==> config.mk <==
export PLATFORM = ihp-sg13g2
export DESIGN_NAME = iter_div_unit
export DESIGN_NICKNAME = d
export VERILOG_FILES = /design/src/rtl/iter_div_unit_pkg.sv /design/src/rtl/iter_div_unit.sv
export SDC_FILE = /design/constraint.sdc
export NUM_CORES = 1
export LEC_CHECK = 0
export ABC_AREA = 1
export CAP_MARGIN = 25
export CORE_MARGIN = 24
export CORE_UTILIZATION = 58
export DETAILED_ROUTE_END_ITERATION = 8
export DONT_BUFFER_PORTS = 1
export PLACE_DENSITY = 0.79
export SLEW_MARGIN = 20
export SYNTH_ARGS = -nofsm -noshare
export SYNTH_HDL_FRONTEND = slang
export SYNTH_SLANG_ARGS = --single-unit
==> constraint.sdc <==
create_clock -name clk -period 3.5 [get_ports clk]
set_clock_uncertainty 0.2 [all_clocks]
set_input_delay 0.525 -clock clk [delete_from_list [all_inputs] [get_ports clk]]
set_output_delay 0.525 -clock clk [all_outputs]
set_load 0.03 [all_outputs]
==> src/rtl/iter_div_unit_pkg.sv <==
// Shared definitions for the iterative divider: FSM encoding and iteration constants.
package iter_div_unit_pkg;

  typedef enum logic [2:0] {
    S_IDLE = 3'd0,
    S_PREP = 3'd1,
    S_ITER = 3'd2,
    S_FIX  = 3'd3,
    S_DONE = 3'd4
  } div_state_e;

  localparam int DIV_ITER_CNT = 32;
  localparam int DIV_CNT_W    = 6;

endpackage : iter_div_unit_pkg

==> src/rtl/iter_div_unit.sv <==
// Multi-cycle restoring radix-2 divider for div.w/mod.w/div.wu/mod.wu.
//   state  | meaning
//   IDLE   | waiting for start
//   PREP   | take magnitudes and result signs; divide-by-zero shortcut
//   ITER   | one quotient bit per cycle, MSB first, 32 cycles
//   FIX    | apply result signs and publish results
//   DONE   | done pulse; a new start may be accepted here
module iter_div_unit
  import iter_div_unit_pkg::*;
#(
  parameter int DATA_W = 32
) (
  input  logic              clk,
  input  logic              rst,
  input  logic              flush,
  input  logic              start,
  input  logic              signed_op,
  input  logic [DATA_W-1:0] dividend,
  input  logic [DATA_W-1:0] divisor,
  output logic [DATA_W-1:0] quotient_out,
  output logic [DATA_W-1:0] remainder_out,
  output logic              divide_by_zero,
  output logic              done,
  output logic              busy
);

  div_state_e             state_q, state_d;
  logic                   sgn_q, sgn_d;
  logic [DATA_W-1:0]      dvd_q, dvd_d;
  logic [DATA_W-1:0]      dvs_q, dvs_d;
  logic [DATA_W:0]        rem_q, rem_d;
  logic [DATA_W-1:0]      quo_q, quo_d;
  logic [DIV_CNT_W-1:0]   cnt_q, cnt_d;
  logic                   q_neg_q, q_neg_d;
  logic                   r_neg_q, r_neg_d;
  logic [DATA_W-1:0]      qout_q, qout_d;
  logic [DATA_W-1:0]      rout_q, rout_d;
  logic                   dbz_q, dbz_d;
  logic [DATA_W:0]        trial;

  function automatic logic [DATA_W-1:0] mag(input logic [DATA_W-1:0] v, input logic is_signed);
    return (is_signed && v[DATA_W-1]) ? (~v + 1'b1) : v;
  endfunction

  always_comb begin
    state_d = state_q;
    sgn_d   = sgn_q;
    dvd_d   = dvd_q;
    dvs_d   = dvs_q;
    rem_d   = rem_q;
    quo_d   = quo_q;
    cnt_d   = cnt_q;
    q_neg_d = q_neg_q;
    r_neg_d = r_neg_q;
    qout_d  = qout_q;
    rout_d  = rout_q;
    dbz_d   = dbz_q;
    // Shift the next dividend bit into the partial remainder before the trial subtract.
    trial   = {rem_q[DATA_W-1:0], quo_q[DATA_W-1]};

    case (state_q)
      S_IDLE, S_DONE: begin
        if (start && !flush) begin
          sgn_d   = signed_op;
          dvd_d   = dividend;
          dvs_d   = divisor;
          state_d = S_PREP;
        end else begin
          state_d = S_IDLE;
        end
      end
      S_PREP: begin
        q_neg_d = sgn_q & (dvd_q[DATA_W-1] ^ dvs_q[DATA_W-1]);
        r_neg_d = sgn_q & dvd_q[DATA_W-1];
        if (dvs_q == '0) begin
          qout_d  = '1;
          rout_d  = dvd_q;
          dbz_d   = 1'b1;
          state_d = S_DONE;
        end else begin
          quo_d   = mag(dvd_q, sgn_q);
          dvs_d   = mag(dvs_q, sgn_q);
          rem_d   = '0;
          cnt_d   = DIV_CNT_W'(DIV_ITER_CNT);
          state_d = S_ITER;
        end
      end
      S_ITER: begin
        if (trial >= {1'b0, dvs_q}) begin
          rem_d = trial - {1'b0, dvs_q};
          quo_d = {quo_q[DATA_W-2:0], 1'b1};
        end else begin
          rem_d = trial;
          quo_d = {quo_q[DATA_W-2:0], 1'b0};
        end
        cnt_d = cnt_q - 1'b1;
        if (cnt_q == DIV_CNT_W'(1)) state_d = S_FIX;
      end
      S_FIX: begin
        qout_d  = q_neg_q ? (~quo_q + 1'b1) : quo_q;
        rout_d  = r_neg_q ? (~rem_q[DATA_W-1:0] + 1'b1) : rem_q[DATA_W-1:0];
        dbz_d   = 1'b0;
        state_d = S_DONE;
      end
      default: state_d = S_IDLE;
    endcase

    if (flush) state_d = S_IDLE;
  end

  always_ff @(posedge clk) begin
    if (rst) begin
      state_q <= S_IDLE;
      sgn_q   <= 1'b0;
      dvd_q   <= '0;
      dvs_q   <= '0;
      rem_q   <= '0;
      quo_q   <= '0;
      cnt_q   <= '0;
      q_neg_q <= 1'b0;
      r_neg_q <= 1'b0;
      qout_q  <= '0;
      rout_q  <= '0;
      dbz_q   <= 1'b0;
    end else begin
      state_q <= state_d;
      sgn_q   <= sgn_d;
      dvd_q   <= dvd_d;
      dvs_q   <= dvs_d;
      rem_q   <= rem_d;
      quo_q   <= quo_d;
      cnt_q   <= cnt_d;
      q_neg_q <= q_neg_d;
      r_neg_q <= r_neg_d;
      qout_q  <= qout_d;
      rout_q  <= rout_d;
      dbz_q   <= dbz_d;
    end
  end

  assign quotient_out   = qout_q;
  assign remainder_out  = rout_q;
  assign divide_by_zero = dbz_q;
  assign done           = (state_q == S_DONE);
  assign busy           = (state_q != S_IDLE) && (state_q != S_DONE);

endmodule : iter_div_unit

Yosys cells after proc, flatten, opt, wreduce, memory -nomap -nowiden

Cells that the tools add are included.

Register bits: 205
Input port bits: 69
Output and inout port bits: 67
Word-level logic and storage cells: 79

Add/sub/neg operators: 6
Order comparisons: 1
Equality and inequality tests: 11
Multiplexer cells: 25
Bitwise operators: 7
Reductions and logical operators: 17

Operators with widths:

| kind                                                                | number |
|---|---|
| 32-bit 2-to-1 mux                                                   | 11 |
| 32-bit one-hot mux with 2 select lines                              | 5 |
| 32-bit by 1-bit adder with 32-bit output (second input constant)    | 4 |
| 32-bit NOT                                                          | 4 |
| 33-bit by 32-bit >= comparator with 1-bit output                    | 1 |
| 32-bit logical NOT                                                  | 1 |
| 32-bit subtractor                                                   | 1 |
| 3-bit one-hot mux with 4 select lines                               | 1 |
| 6-bit one-hot mux with 2 select lines                               | 1 |
| 2-bit inequality test (second input constant)                       | 5 |
| 3-bit by 2-bit == test with 1-bit output (second input constant)    | 2 |
| 6-bit by 1-bit == test with 1-bit output (second input constant)    | 1 |
| 3-bit 2-to-1 mux                                                    | 2 |
| 6-bit 2-to-1 mux                                                    | 1 |
| 2-bit AND reduction                                                 | 3 |
| 2-bit nonzero test                                                  | 3 |
| 6-bit by 1-bit subtractor with 6-bit output (second input constant) | 1 |
| 1-bit logical AND                                                   | 4 |
| 4-bit AND reduction                                                 | 1 |
| 2-bit OR reduction                                                  | 2 |
| 3-bit by 1-bit == test with 1-bit output (second input constant)    | 1 |
| 3-bit == test (second input constant)                               | 1 |
| 3-bit logical NOT                                                   | 1 |
| 1-bit 2-to-1 mux                                                    | 3 |
| 6 further kinds                                                     | 7 |

Depth between registers and ports, before layout

Gate-level depths: netlist of the first run.

Depth after elaboration: 5
Gate-level depth with buffers: 45
Mapped depth without buffers: 41

Worst setup path after synthesis of the first run

Ideal clock, no wire load.

Path type: register -> register
Start: register dvs_q[0]
End: register rout_q[15] (netlist: remainder_out[15])
Library setup time: 122 ps
Arrival: 3145 ps
Required time: 3178 ps
Setup slack: 33 ps
Cell stages (with the launch flop): 46
Buffers on the path: 4
Period minus slack after synthesis: 3467 ps
Path through: dfrbpq_1 buf_8 nor2_2 nand2_2 nor2_2 inv_2 nor2_2 inv_2 nor2_2 inv_2 nor2_2 inv_2 nor2_2 inv_2 nor2_2 inv_2 nor2_2 inv_2 [10 not listed] nor2_2 nand2_2 nor3_2 nand2_2 nor2_2 nand2_2 nor2_2 inv_2 nor2_2 nand3_1 o21ai_1 buf_4 nand2_2 inv_8 buf_16 buf_16 o21ai_1 a21oi_2

RTL lines:

| element                | RTL line             | RTL |
|---|---|---|
| start, declared        | iter_div_unit.sv:30  | `logic [DATA_W-1:0] dvs_q, dvs_d;` |
| start signal, assigned | iter_div_unit.sv:129 | `dvs_q <= dvs_d;` |
| end signal, assigned   | iter_div_unit.sv:136 | `rout_q <= rout_d;` |
| end, declared          | iter_div_unit.sv:37  | `logic [DATA_W-1:0] rout_q, rout_d;` |

Worst setup path after layout of the first run

Start: register dvs_q[0]
End: register rem_q[10]

Cells in the longest elaborated chain, start to end: 3
Elaborated cells between the ends (all ways): 7
Classes of those cells: add/sub (1); order compare (1); eq/ne (1); mux (2); reduce/logical (2)

Ends and longest elaborated chain:

| element                                                                       | RTL line             | RTL |
|---|---|---|
| 32-bit subtractor (tied with other cells)                                     | iter_div_unit.sv:90  | `rem_d = trial - {1'b0, dvs_q};` |
| 32-bit 2-to-1 mux or 2-bit inequality test (tied branches)                    | n/a                  |  |
| 32-bit one-hot mux with 2 select lines or 2-bit AND reduction (tied branches) | n/a                  |  |
| end signal, assigned                                                          | iter_div_unit.sv:130 | `rem_q <= rem_d;` |
| end, declared                                                                 | iter_div_unit.sv:31  | `logic [DATA_W:0] rem_q, rem_d;` |

Parallel ways exist; a longest one is shown, timed or not.
A chain may end at the register's enable or synchronous reset.

==> impl_metrics.json, run 1 <==
{
  "io_buffers": 0,
  "cts.sinks": 205,
  "wl_metal3_mm": 24.7,
  "yosys_warnings": 1,
  "final_antenna_net_count": 0,
  "antenna_found_initial": 0,
  "gp_congestion": 0.504,
  "overflow": 0,
  "vias_per_cell": 6.23,
  "nets": 2425,
  "htreeDepth": 2,
  "num_rows": 53,
  "post-route-period-util_pct": 110,
  "ys_types": 32,
  "vias": 14700,
  "drv_fanout": 0,
  "relSlewSlack_pct": 86.8,
  "critPathRequiredTime_ns": 3.48,
  "dieHeight_um": 252,
  "cp-start-kind": "register",
  "p_leak_nw": 855,
  "place_ws_ns": -0.265,
  "root_buffer": "buf_8",
  "synth-seq-area-share_pct": 41.5,
  "core_region_area_mm2": 0.0409,
  "grt_pass1_vias": 13600,
  "fmax_ghz": 0.260,
  "dpl_cell_area_mm2": 0.0260,
  "crit_arrival_ns": 3.83,
  "insertion_delay_ns": 0.31,
  "metal4_length_mm": 5.38,
  "min_to": "dvs_q[27]",
  "peakVddDrop_uv": 9010,
  "dieArea_mm2": 0.0637,
  "power_density_mw_per_mm2": 210,
  "cpMaxStageDelayCell": "dfrbpq_2",
  "n_antenna_cell": 0,
  "start_util_pct": 59.2,
  "grt_max_degree": 73,
  "synth_top_area_cell": "dfrbpq_1",
  "syn_area_mm2": 0.0242,
  "reg2reg_to": "rem_q[10]",
  "final.setup.worst_slack_ns": -0.353,
  "violations": "setup timing",
  "cts_made_buffers": 31,
  "rsz0062_at_grt": "true",
  "dp_hpwl_mm": 39.7,
  "cpPeakStageDelay_ns": 0.19,
  "final_layout_size_suffix_gt1_share_pct": 13.7,
  "clock_path_buffers": 3,
  "die_width_um": 252,
  "drtIter0Drc": 1286,
  "power_mw": 6.53,
  "hold_class": "input pin to register",
  "worst_r2r_startpoint": "dvs_q[0]",
  "firstDrtPassIters": 5,
  "postLayoutCoreUtil_pct": 76.1,
  "rr_worst_depth": 42,
  "syn_inst": 1767,
  "synthTopCellsByArea": "dfrbpq_1, a21oi_1, o21ai_1",
  "avgRoutedWirePerCell_um": 25.9,
  "final_cell_area_mm2": 0.0311,
  "status": "complete, but fails checks",
  "grt_pass1_wl_mm": 91.8,
  "avgSynthCellArea_um2": 13.7,
  "cp-end-kind": "register",
  "tap_cells": 0,
  "finalWorstPathRequiredPeriod_ns": 3.85,
  "worst_pin_slew_ns": 0.332,
  "cp-startpoint": "dvs_q[0]",
  "crit_path_frequent_cell": "nand2_2",
  "pin_count": 136,
  "setup_viol": 136,
  "crit_fanout": 8,
  "hold_start": "rst",
  "area_growth_pct": 28.5,
  "routed_wl_mm": 61.1,
  "crit_buf_inv": 5,
  "synth_seq_cells": 205,
  "cts_tree": "done",
  "drc": 0,
  "clk_pin_slew_ns": 0.03,
  "holdPathStages": 1,
  "rrSetupSlack_ns": -0.35,
  "synth_top_area_share_pct": 41.5,
  "grt.total_usage_pct": 11.9,
  "setup-tns-final_ns": -28.33,
  "critical-path-top-delay-family": "simple AND/OR/NAND/NOR gates",
  "maxCapViolCount": 0,
  "criticalPathCategory": "register to register",
  "finalHoldViolCount": 0,
  "wl_metal2_mm": 30.8,
  "drv_slew": 0
}
worst reg2reg max path: cells and delay by family (launching register included):
kind,cells,stage delay (ns)
compound gates,3,0.33
buf+inv,5,0.41
flops,1,0.19
simple gates,34,2.61
cell usage after synthesis:
master / number
nor3_2: 11
and2_1: 12
inv_2: 17
inv_8: 1
nor3_1: 39
buf_4: 7
buf_2: 16
nand2b_1: 16
buf_8: 16
and3_1: 7
xnor2_1: 50
nand4_1: 1
dfrbpq_1: 205
nor2_2: 28
nand3_1: 72
o21ai_1: 213
buf_16: 5
a21o_1: 23
buf_1: 87
nand2_2: 23
xor2_1: 7
nor2b_1: 34
a21oi_1: 331
a21oi_2: 17
tiehi: 1
nand3b_1: 3
nand2_1: 172
a22oi_1: 49
nor4_1: 2
a221oi_1: 10
nor2_1: 139
inv_1: 153
kinds of logic (layout without fill, tap and decap cells):
group / count (synthesis) / after routing / share of synthesized area [%]
compound gates: 643 / 643 / 25.4
buf+inv: 302 / 688 / 10.1
simple gates: 559 / 559 / 19.5
other cells: 1 / 205 / 0.0300
xor+xnor: 57 / 57 / 3.42
flops: 205 / 205 / 41.5
worst max path at each step:
stage	cells past startpoint	end	slack (ns)
3_5_place_dp	41	rem_q[22]	-0.26
5_1_grt	45	rem_q[20]	-0.57
6_report	42	rem_q[10]	-0.35
2_1_floorplan	45	remainder_out[15]	0.03
4_1_cts	30	remainder_out[31]	0.001
3_3_place_gp	41	rem_q[28]	-0.13
registers in the layout (all words and copies together) (netlist names), 3 cells and up:
| signal | flops |
|---|---|
| remainder_out | 32 |
| state_q | 3 |
| dvd_q | 32 |
| dvs_q | 32 |
| quo_q | 32 |
| rem_q | 32 |
| quotient_out | 32 |
| cnt_q | 6 |
timing repair:
| action | CTS | global route |
|---|---|---|
| hold endpoints to repair | 0 | 0 |
| resized for setup | 32 | 205 |
| setup buffers | 267 | 60 |
| pin swaps | 16 | 51 |
| hold buffers | 0 | 0 |
| setup endpoints to repair | 116 | 139 |
report_power, final:
part	total [mW]	switching [mW]	internal [mW]
Clock	1.99	0.707	1.28
Sequential	3.46	0.125	3.33
Combinational	1.09	0.601	0.489
Total	6.53	1.43	5.10
final cells by class:
cell class	count	area, um^2
Multi-Input combinational cell	1259	12200
Sequential cell	205	10000
Fill cell	1658	9770
Timing Repair Buffer	483	4930
Tie cell	205	1490
Clock buffer	34	1410
Inverter	171	1010
through the flow:
step	hold WS (ns)	instances
after floorplan	0.0834	1971
after global placement	0.0927	2041
after detailed placement	0.102	2041
after CTS	0.0920	2342
after global routing	0.0913	2357
final	0.0786	2357
cell usage in the layout, fill, tap and decap left out, drive strengths merged, types with 12 or more instances in the layout:
cell type  netlist  layout
buf            131     517
nor2b           34      34
nand2b          16      16
xnor2           50      50
nand3           72      72
nand2          195     195
nor3            50      50
a22oi           49      49
and2            12      12
dfrbpq         205     205
o21ai          213     213
nor2           167     167
inv            171     171
a21o            23      23
a21oi          348     348
tiehi            1     205
routing by layer:
layer   share of wire [%]  GRT usage, %  vias up
Metal1                  -             -     7115
Metal2                 50          30.3     6636
Metal3                 40          17.5      913
Metal4                8.8          1.40       17
Metal5               0.28             0        -
Power figures use the tool's default switching activity.
==> run 2: changes to the inputs <==
--- a/config.mk
+++ b/config.mk
@@ -7,7 +7,6 @@
 export LEC_CHECK = 0
 export ABC_AREA = 1
 export CAP_MARGIN = 25
-export CORE_MARGIN = 24
 export CORE_UTILIZATION = 58
 export DETAILED_ROUTE_END_ITERATION = 8
 export DONT_BUFFER_PORTS = 1
==> constraint.sdc (replaced) <==
create_clock -name clk -period 3.4 [get_ports clk]
set_clock_uncertainty 0.2 [all_clocks]
set_input_delay 0.51 -clock clk [delete_from_list [all_inputs] [get_ports clk]]
set_output_delay 0.51 -clock clk [all_outputs]
set_load 0.03 [all_outputs]
==> run 2 against run 1 <==
  * The run still ends with setup timing unresolved
  * Combinational power is 13% lower
  * Utilization decreased by 2.1 points
  * Critical path type unchanged
  * Maximum frequency grew 4.5%
  * Sequential power is 3% higher
  * Final cell count is 2.1% lower
  * Global-route usage grew 0.27 points
  * Die area fell by 10%
  * Register-to-register slack gained 0.06 ns
  * First-iteration DRC count down 24%
  * Sequential share of layout area up 0.93 points
  * Clock-buffer cell count is the same
  * Highest routed layer unchanged
  * Critical endpoint is now rem_q[12]
  * Non-clock buffer count fell by 49
==> impl_metrics.json, run 2 (same netlist as run 1, synthesis figures left out) <==
{
  "grt_max_degree": 73,
  "vias_per_cell": 6.02,
  "die_width_um": 239,
  "grt.total_usage_pct": 12.2,
  "final_layout_size_suffix_gt1_share_pct": 11.6,
  "p_int_mw": 5.16,
  "fin_cells": 2308,
  "metal4_usage_pct": 1.38,
  "setup_viol": 137,
  "n_fill_cell": 1825,
  "pwr-share-comb_pct": 14.5,
  "metal3_usage_pct": 18.0,
  "p_sw_mw": 1.38,
  "status": "complete, but fails checks",
  "cp-end-kind": "register",
  "place_ws_ns": -0.198,
  "firstDrtPassIters": 5,
  "drv_slew": 0,
  "metal2_usage_pct": 30.9,
  "hold_class": "input pin to register",
  "gp_congestion": 0.496,
  "hold_slack_ns": 0.0650,
  "nets": 2376,
  "fmax_ghz": 0.271,
  "final_cell_area_mm2": 0.0302,
  "tap_cells": 0,
  "critPathRequiredTime_ns": 3.38,
  "dpl_cell_area_mm2": 0.0264,
  "cpMaxStageDelayCell": "dfrbpq_1",
  "clock_path_buffers": 3,
  "insertion_delay_ns": 0.30,
  "violations": "setup timing",
  "routed_wl_mm": 55.8,
  "postLayoutCoreUtil_pct": 74.0,
  "grt_pass1_vias": 13000,
  "register_area_mm2": 0.0100,
  "finalWorstPathRequiredPeriod_ns": 3.69,
  "power_density_mw_per_mm2": 216,
  "power_frac_clock_pct": 31.2,
  "dieHeight_um": 239,
  "pin_count": 136,
  "start_util_pct": 59.2,
  "drtIter0Drc": 972,
  "core_region_area_mm2": 0.0409,
  "swShare_pct": 21.0,
  "pwr-share-seq_pct": 54.4,
  "final_cell_mix": "buf_1, a21oi_1, o21ai_1, tiehi, dfrbpq_1",
  "final.setup.worst_slack_ns": -0.289,
  "antenna_found_initial": 0,
  "clk_pin_slew_ns": 0.03,
  "htreeDepth": 2,
  "setup-tns-final_ns": -26.05,
  "crit_arrival_ns": 3.67,
  "cts_tree": "done",
  "crit_fanout": 3,
  "rsz0062_at_grt": "true",
  "relSlewSlack_pct": 86.4,
  "drc": 0,
  "post-route-period-util_pct": 108,
  "n_antenna_cell": 0,
  "criticalPathCategory": "register to register",
  "dieArea_mm2": 0.0573,
  "num_rows": 53,
  "drv_fanout": 0,
  "maxCapViolCount": 0,
  "final_common_cell": "buf_1",
  "cts.sinks": 205,
  "crit_path_frequent_cell": "buf_1",
  "peakVddDrop_uv": 5130,
  "vias": 13900,
  "p_leak_nw": 876,
  "rrSetupSlack_ns": -0.29,
  "grt_pass1_wl_mm": 84.1,
  "multiInputGateArea_mm2": 0.0119,
  "power_mw": 6.54,
  "area_growth_pct": 24.9,
  "dp_hpwl_mm": 39.8,
  "cpPeakStageDelay_ns": 0.19,
  "root_buffer": "buf_8",
  "dp.cells": 2096,
  "worst_pin_slew_ns": 0.340,
  "avgRoutedWirePerCell_um": 24.2,
  "cp-start-kind": "register",
  "overflow": 0,
  "cts_made_buffers": 31,
  "io_buffers": 0,
  "finalHoldViolCount": 0,
  "busiest_layer": "Metal2",
  "final_antenna_net_count": 0
}
## run 2: area by class of cell
cell class	instances	share of cell area, %
clock buffers	34	4.67
inverters	171	3.29
multi-input cells	1259	39.4
flip-flops and latches	205	33.2
tie cells	205	4.92
repair buffers	434	14.5
## run 2: worst paths after layout
| check | from | end | cells past startpoint |
|---|---|---|---|
| worst max-delay path | dvs_q[2] | rem_q[12] | 40 |
| worst min register to register | rem_q[25] | rem_q[25] | 2 |
| worst max register to register | dvs_q[2] | rem_q[12] | 40 |
| worst min-delay path | rst | dvs_q[28] | 1 |
## run 2: what timing repair did
item | 4_1_cts | 5_1_grt
pin swaps | 16 | 24
setup endpoints to repair | 112 | 142
gates resized for setup | 36 | 112
endpoints found under the hold margin | 0 | 0
setup buffers | 132 | 94
hold buffers | 0 | 0
## run 2: power groups by stage
stage	Sequential (mW)	Combinational, mW	Clock (mW)
floorplan	3.54	0.516	0
global placement	3.58	0.652	0
detailed placement	3.58	0.675	0
CTS	3.55	0.776	2.05
global route	3.57	1.04	2.14
finish	3.55	0.947	2.04
## run 2: per-layer routing
metal   wire length [um]  vias to the layer above
Metal3             22900                      609
Metal4              4080                        3
Metal2             28800                     6263
Metal5                 3                        -
Metal1                 -                     7013
## run 2: critical path: cells and delay by family (launching register included)
kind | cells | cell delay, ns
buf+inv | 25 | 1.82
compound gates | 3 | 0.27
flops | 1 | 0.19
simple gates | 11 | 0.91
xor+xnor | 1 | 0.17
==> run 3: changes to the inputs <==
--- a/config.mk
+++ b/config.mk
@@ -7,10 +7,10 @@
 export LEC_CHECK = 0
 export ABC_AREA = 1
 export CAP_MARGIN = 25
-export CORE_UTILIZATION = 58
+export CORE_UTILIZATION = 45
 export DETAILED_ROUTE_END_ITERATION = 8
 export DONT_BUFFER_PORTS = 1
-export PLACE_DENSITY = 0.79
+export REMOVE_ABC_BUFFERS = 1
 export SLEW_MARGIN = 20
 export SYNTH_ARGS = -nofsm -noshare
 export SYNTH_HDL_FRONTEND = slang
==> constraint.sdc (replaced) <==
create_clock -name clk -period 3.3 [get_ports clk]
set_clock_uncertainty 0.2 [all_clocks]
set_input_delay 0.495 -clock clk [delete_from_list [all_inputs] [get_ports clk]]
set_output_delay 0.495 -clock clk [all_outputs]
set_load 0.03 [all_outputs]
==> run 3 against run 2 <==
  * The flow still finishes with violations (setup timing)
  * Combinational power is 12% higher
  * Die area grew 24%
  * Clock power increased by 4%
  * Global-route usage fell by 1.7 points
  * Sequential power rose by 3%
  * Hold slack lost 0.0063 ns
  * Total power increased by 4.7%
  * Highest routed layer unchanged
==> impl_metrics.json, run 3 (same netlist as run 1, synthesis figures left out) <==
{
  "status": "complete, but fails checks",
  "violations": "setup timing",
  "pin_count": 136,
  "overflow": 0,
  "cp-start-kind": "register",
  "post-route-period-util_pct": 121,
  "htreeDepth": 2,
  "dieHeight_um": 267,
  "clk_pin_slew_ns": 0.03,
  "fmax_ghz": 0.250,
  "die_width_um": 267,
  "cp-end-kind": "register",
  "n_antenna_cell": 0,
  "routed_wl_mm": 59.0,
  "core_region_area_mm2": 0.0525,
  "avgRoutedWirePerCell_um": 24.9,
  "cpMaxStageDelayCell": "dfrbpq_2",
  "drv_fanout": 0,
  "critPathRequiredTime_ns": 3.27,
  "place_ws_ns": -0.183,
  "dp_hpwl_mm": 42.1,
  "grt.total_usage_pct": 10.5,
  "vias_per_cell": 5.86,
  "finalHoldViolCount": 0,
  "vias": 13900,
  "swShare_pct": 21.4,
  "cts_tree": "done",
  "num_rows": 60,
  "relSlewSlack_pct": 75.7,
  "dpl_cell_area_mm2": 0.0269,
  "crit_fanout": 2,
  "drc": 0,
  "nets": 2439,
  "critical-path-top-delay-family": "buffers and inverters",
  "drv_slew": 0,
  "p_sw_mw": 1.47,
  "grt_max_degree": 73,
  "pwr-share-seq_pct": 53.5,
  "grt_pass1_wl_mm": 89.8,
  "start_util_pct": 46.1,
  "setup-tns-final_ns": -64.10,
  "firstDrtPassIters": 5,
  "p_leak_nw": 1520,
  "rsz0062_at_grt": "true",
  "final_cell_mix": "buf_1, a21oi_1, o21ai_1, tiehi, dfrbpq_1",
  "dieArea_mm2": 0.0713,
  "area_growth_pct": 29.5,
  "cts.sinks": 205,
  "power_frac_clock_pct": 31.1,
  "drtIter0Drc": 822,
  "cpPeakStageDelay_ns": 0.18,
  "cts_made_buffers": 31,
  "crit_path_frequent_cell": "buf_1",
  "pwr-share-comb_pct": 15.5,
  "finalWorstPathRequiredPeriod_ns": 4.00,
  "worst_pin_slew_ns": 0.609,
  "clock_path_buffers": 3,
  "root_buffer": "buf_8",
  "final_common_cell": "buf_1",
  "crit_arrival_ns": 3.97,
  "hold_class": "input pin to register",
  "io_buffers": 0,
  "grt_pass1_vias": 13300,
  "insertion_delay_ns": 0.31,
  "final_layout_size_suffix_gt1_share_pct": 13.0,
  "p_int_mw": 5.38,
  "final.setup.worst_slack_ns": -0.697,
  "power_density_mw_per_mm2": 218,
  "tap_cells": 0,
  "criticalPathCategory": "register to register",
  "setup_viol": 142,
  "gp_congestion": 0.480,
  "peakVddDrop_uv": 3510,
  "final_cell_area_mm2": 0.0313,
  "maxCapViolCount": 0,
  "crit_buf_inv": 40,
  "n_fill_cell": 2783,
  "postLayoutCoreUtil_pct": 59.7,
  "final_antenna_net_count": 0,
  "antenna_found_initial": 0
}
-- run 3: per-stage QoR --
| stage | hold slack (ns) | std cells | total power, mW |
|---|---|---|---|
| after floorplan | 0.0766 | 1840 | 4.14 |
| after global placement | 0.0939 | 2150 | 4.42 |
| after detailed placement | 0.0956 | 2150 | 4.43 |
| after CTS | 0.0852 | 2372 | 6.74 |
| after global routing | 0.0797 | 2371 | 7.08 |
| final | 0.0587 | 2371 | 6.85 |
-- run 3: worst reg2reg max path: cells and delay by family, from the launching register on --
family	cells	stage delay, ns
buffers and inverters	40	2.73
AND/OR/NAND/NOR	10	0.60
flip-flops	1	0.18
AO/OA/AOI/OAI	1	0.13
-- run 3: timing repair --
item                       4_1_cts  5_1_grt
hold buffers                     0        0
resized for setup              139       67
setup endpoints to repair      135      144
pin swaps                       32       19
setup buffers                  189       86
-- run 3: layout make-up --
| type | instances | area, um^2 | share of cell area [%] |
|---|---|---|---|
| repair buffers | 497 | 5310 | 16.9 |
| multi-input cells | 1259 | 12100 | 38.6 |
| flip-flops and latches | 205 | 10000 | 32.1 |
| tie cells | 205 | 1490 | 4.75 |
| clock buffers | 34 | 1410 | 4.50 |
| inverters | 171 | 992 | 3.17 |
-- run 3: final timing paths --
kind | to | slack, ns | depth (start not counted) | startpoint
setup / recovery | dvs_q[9] | -0.70 | 51 | dvs_q[1]
hold / removal | rem_q[5] | 0.06 | 1 | rst
setup reg to reg | dvs_q[9] | -0.70 | 51 | dvs_q[1]
hold reg to reg | rem_q[25] | 0.10 | 2 | rem_q[25]
-- run 3: routing by layer --
metal | track usage (%) | vias up | wire length, um
Metal1 | - | 7134 | -
Metal2 | 26.7 | 6283 | 31300
Metal3 | 15.7 | 473 | 24500
Metal4 | 0.696 | 4 | 3170
Metal5 | 0 | - | 41
-- run 3: power by group through the flow --
stage                     clock network (mW)  registers, mW  logic, mW
after floorplan                            0           3.65      0.483
after global placement                     0           3.69      0.730
after detailed placement                   0           3.69      0.744
after CTS                               2.14           3.66      0.947
after global routing                    2.24           3.68       1.17
final                                   2.13           3.66       1.06
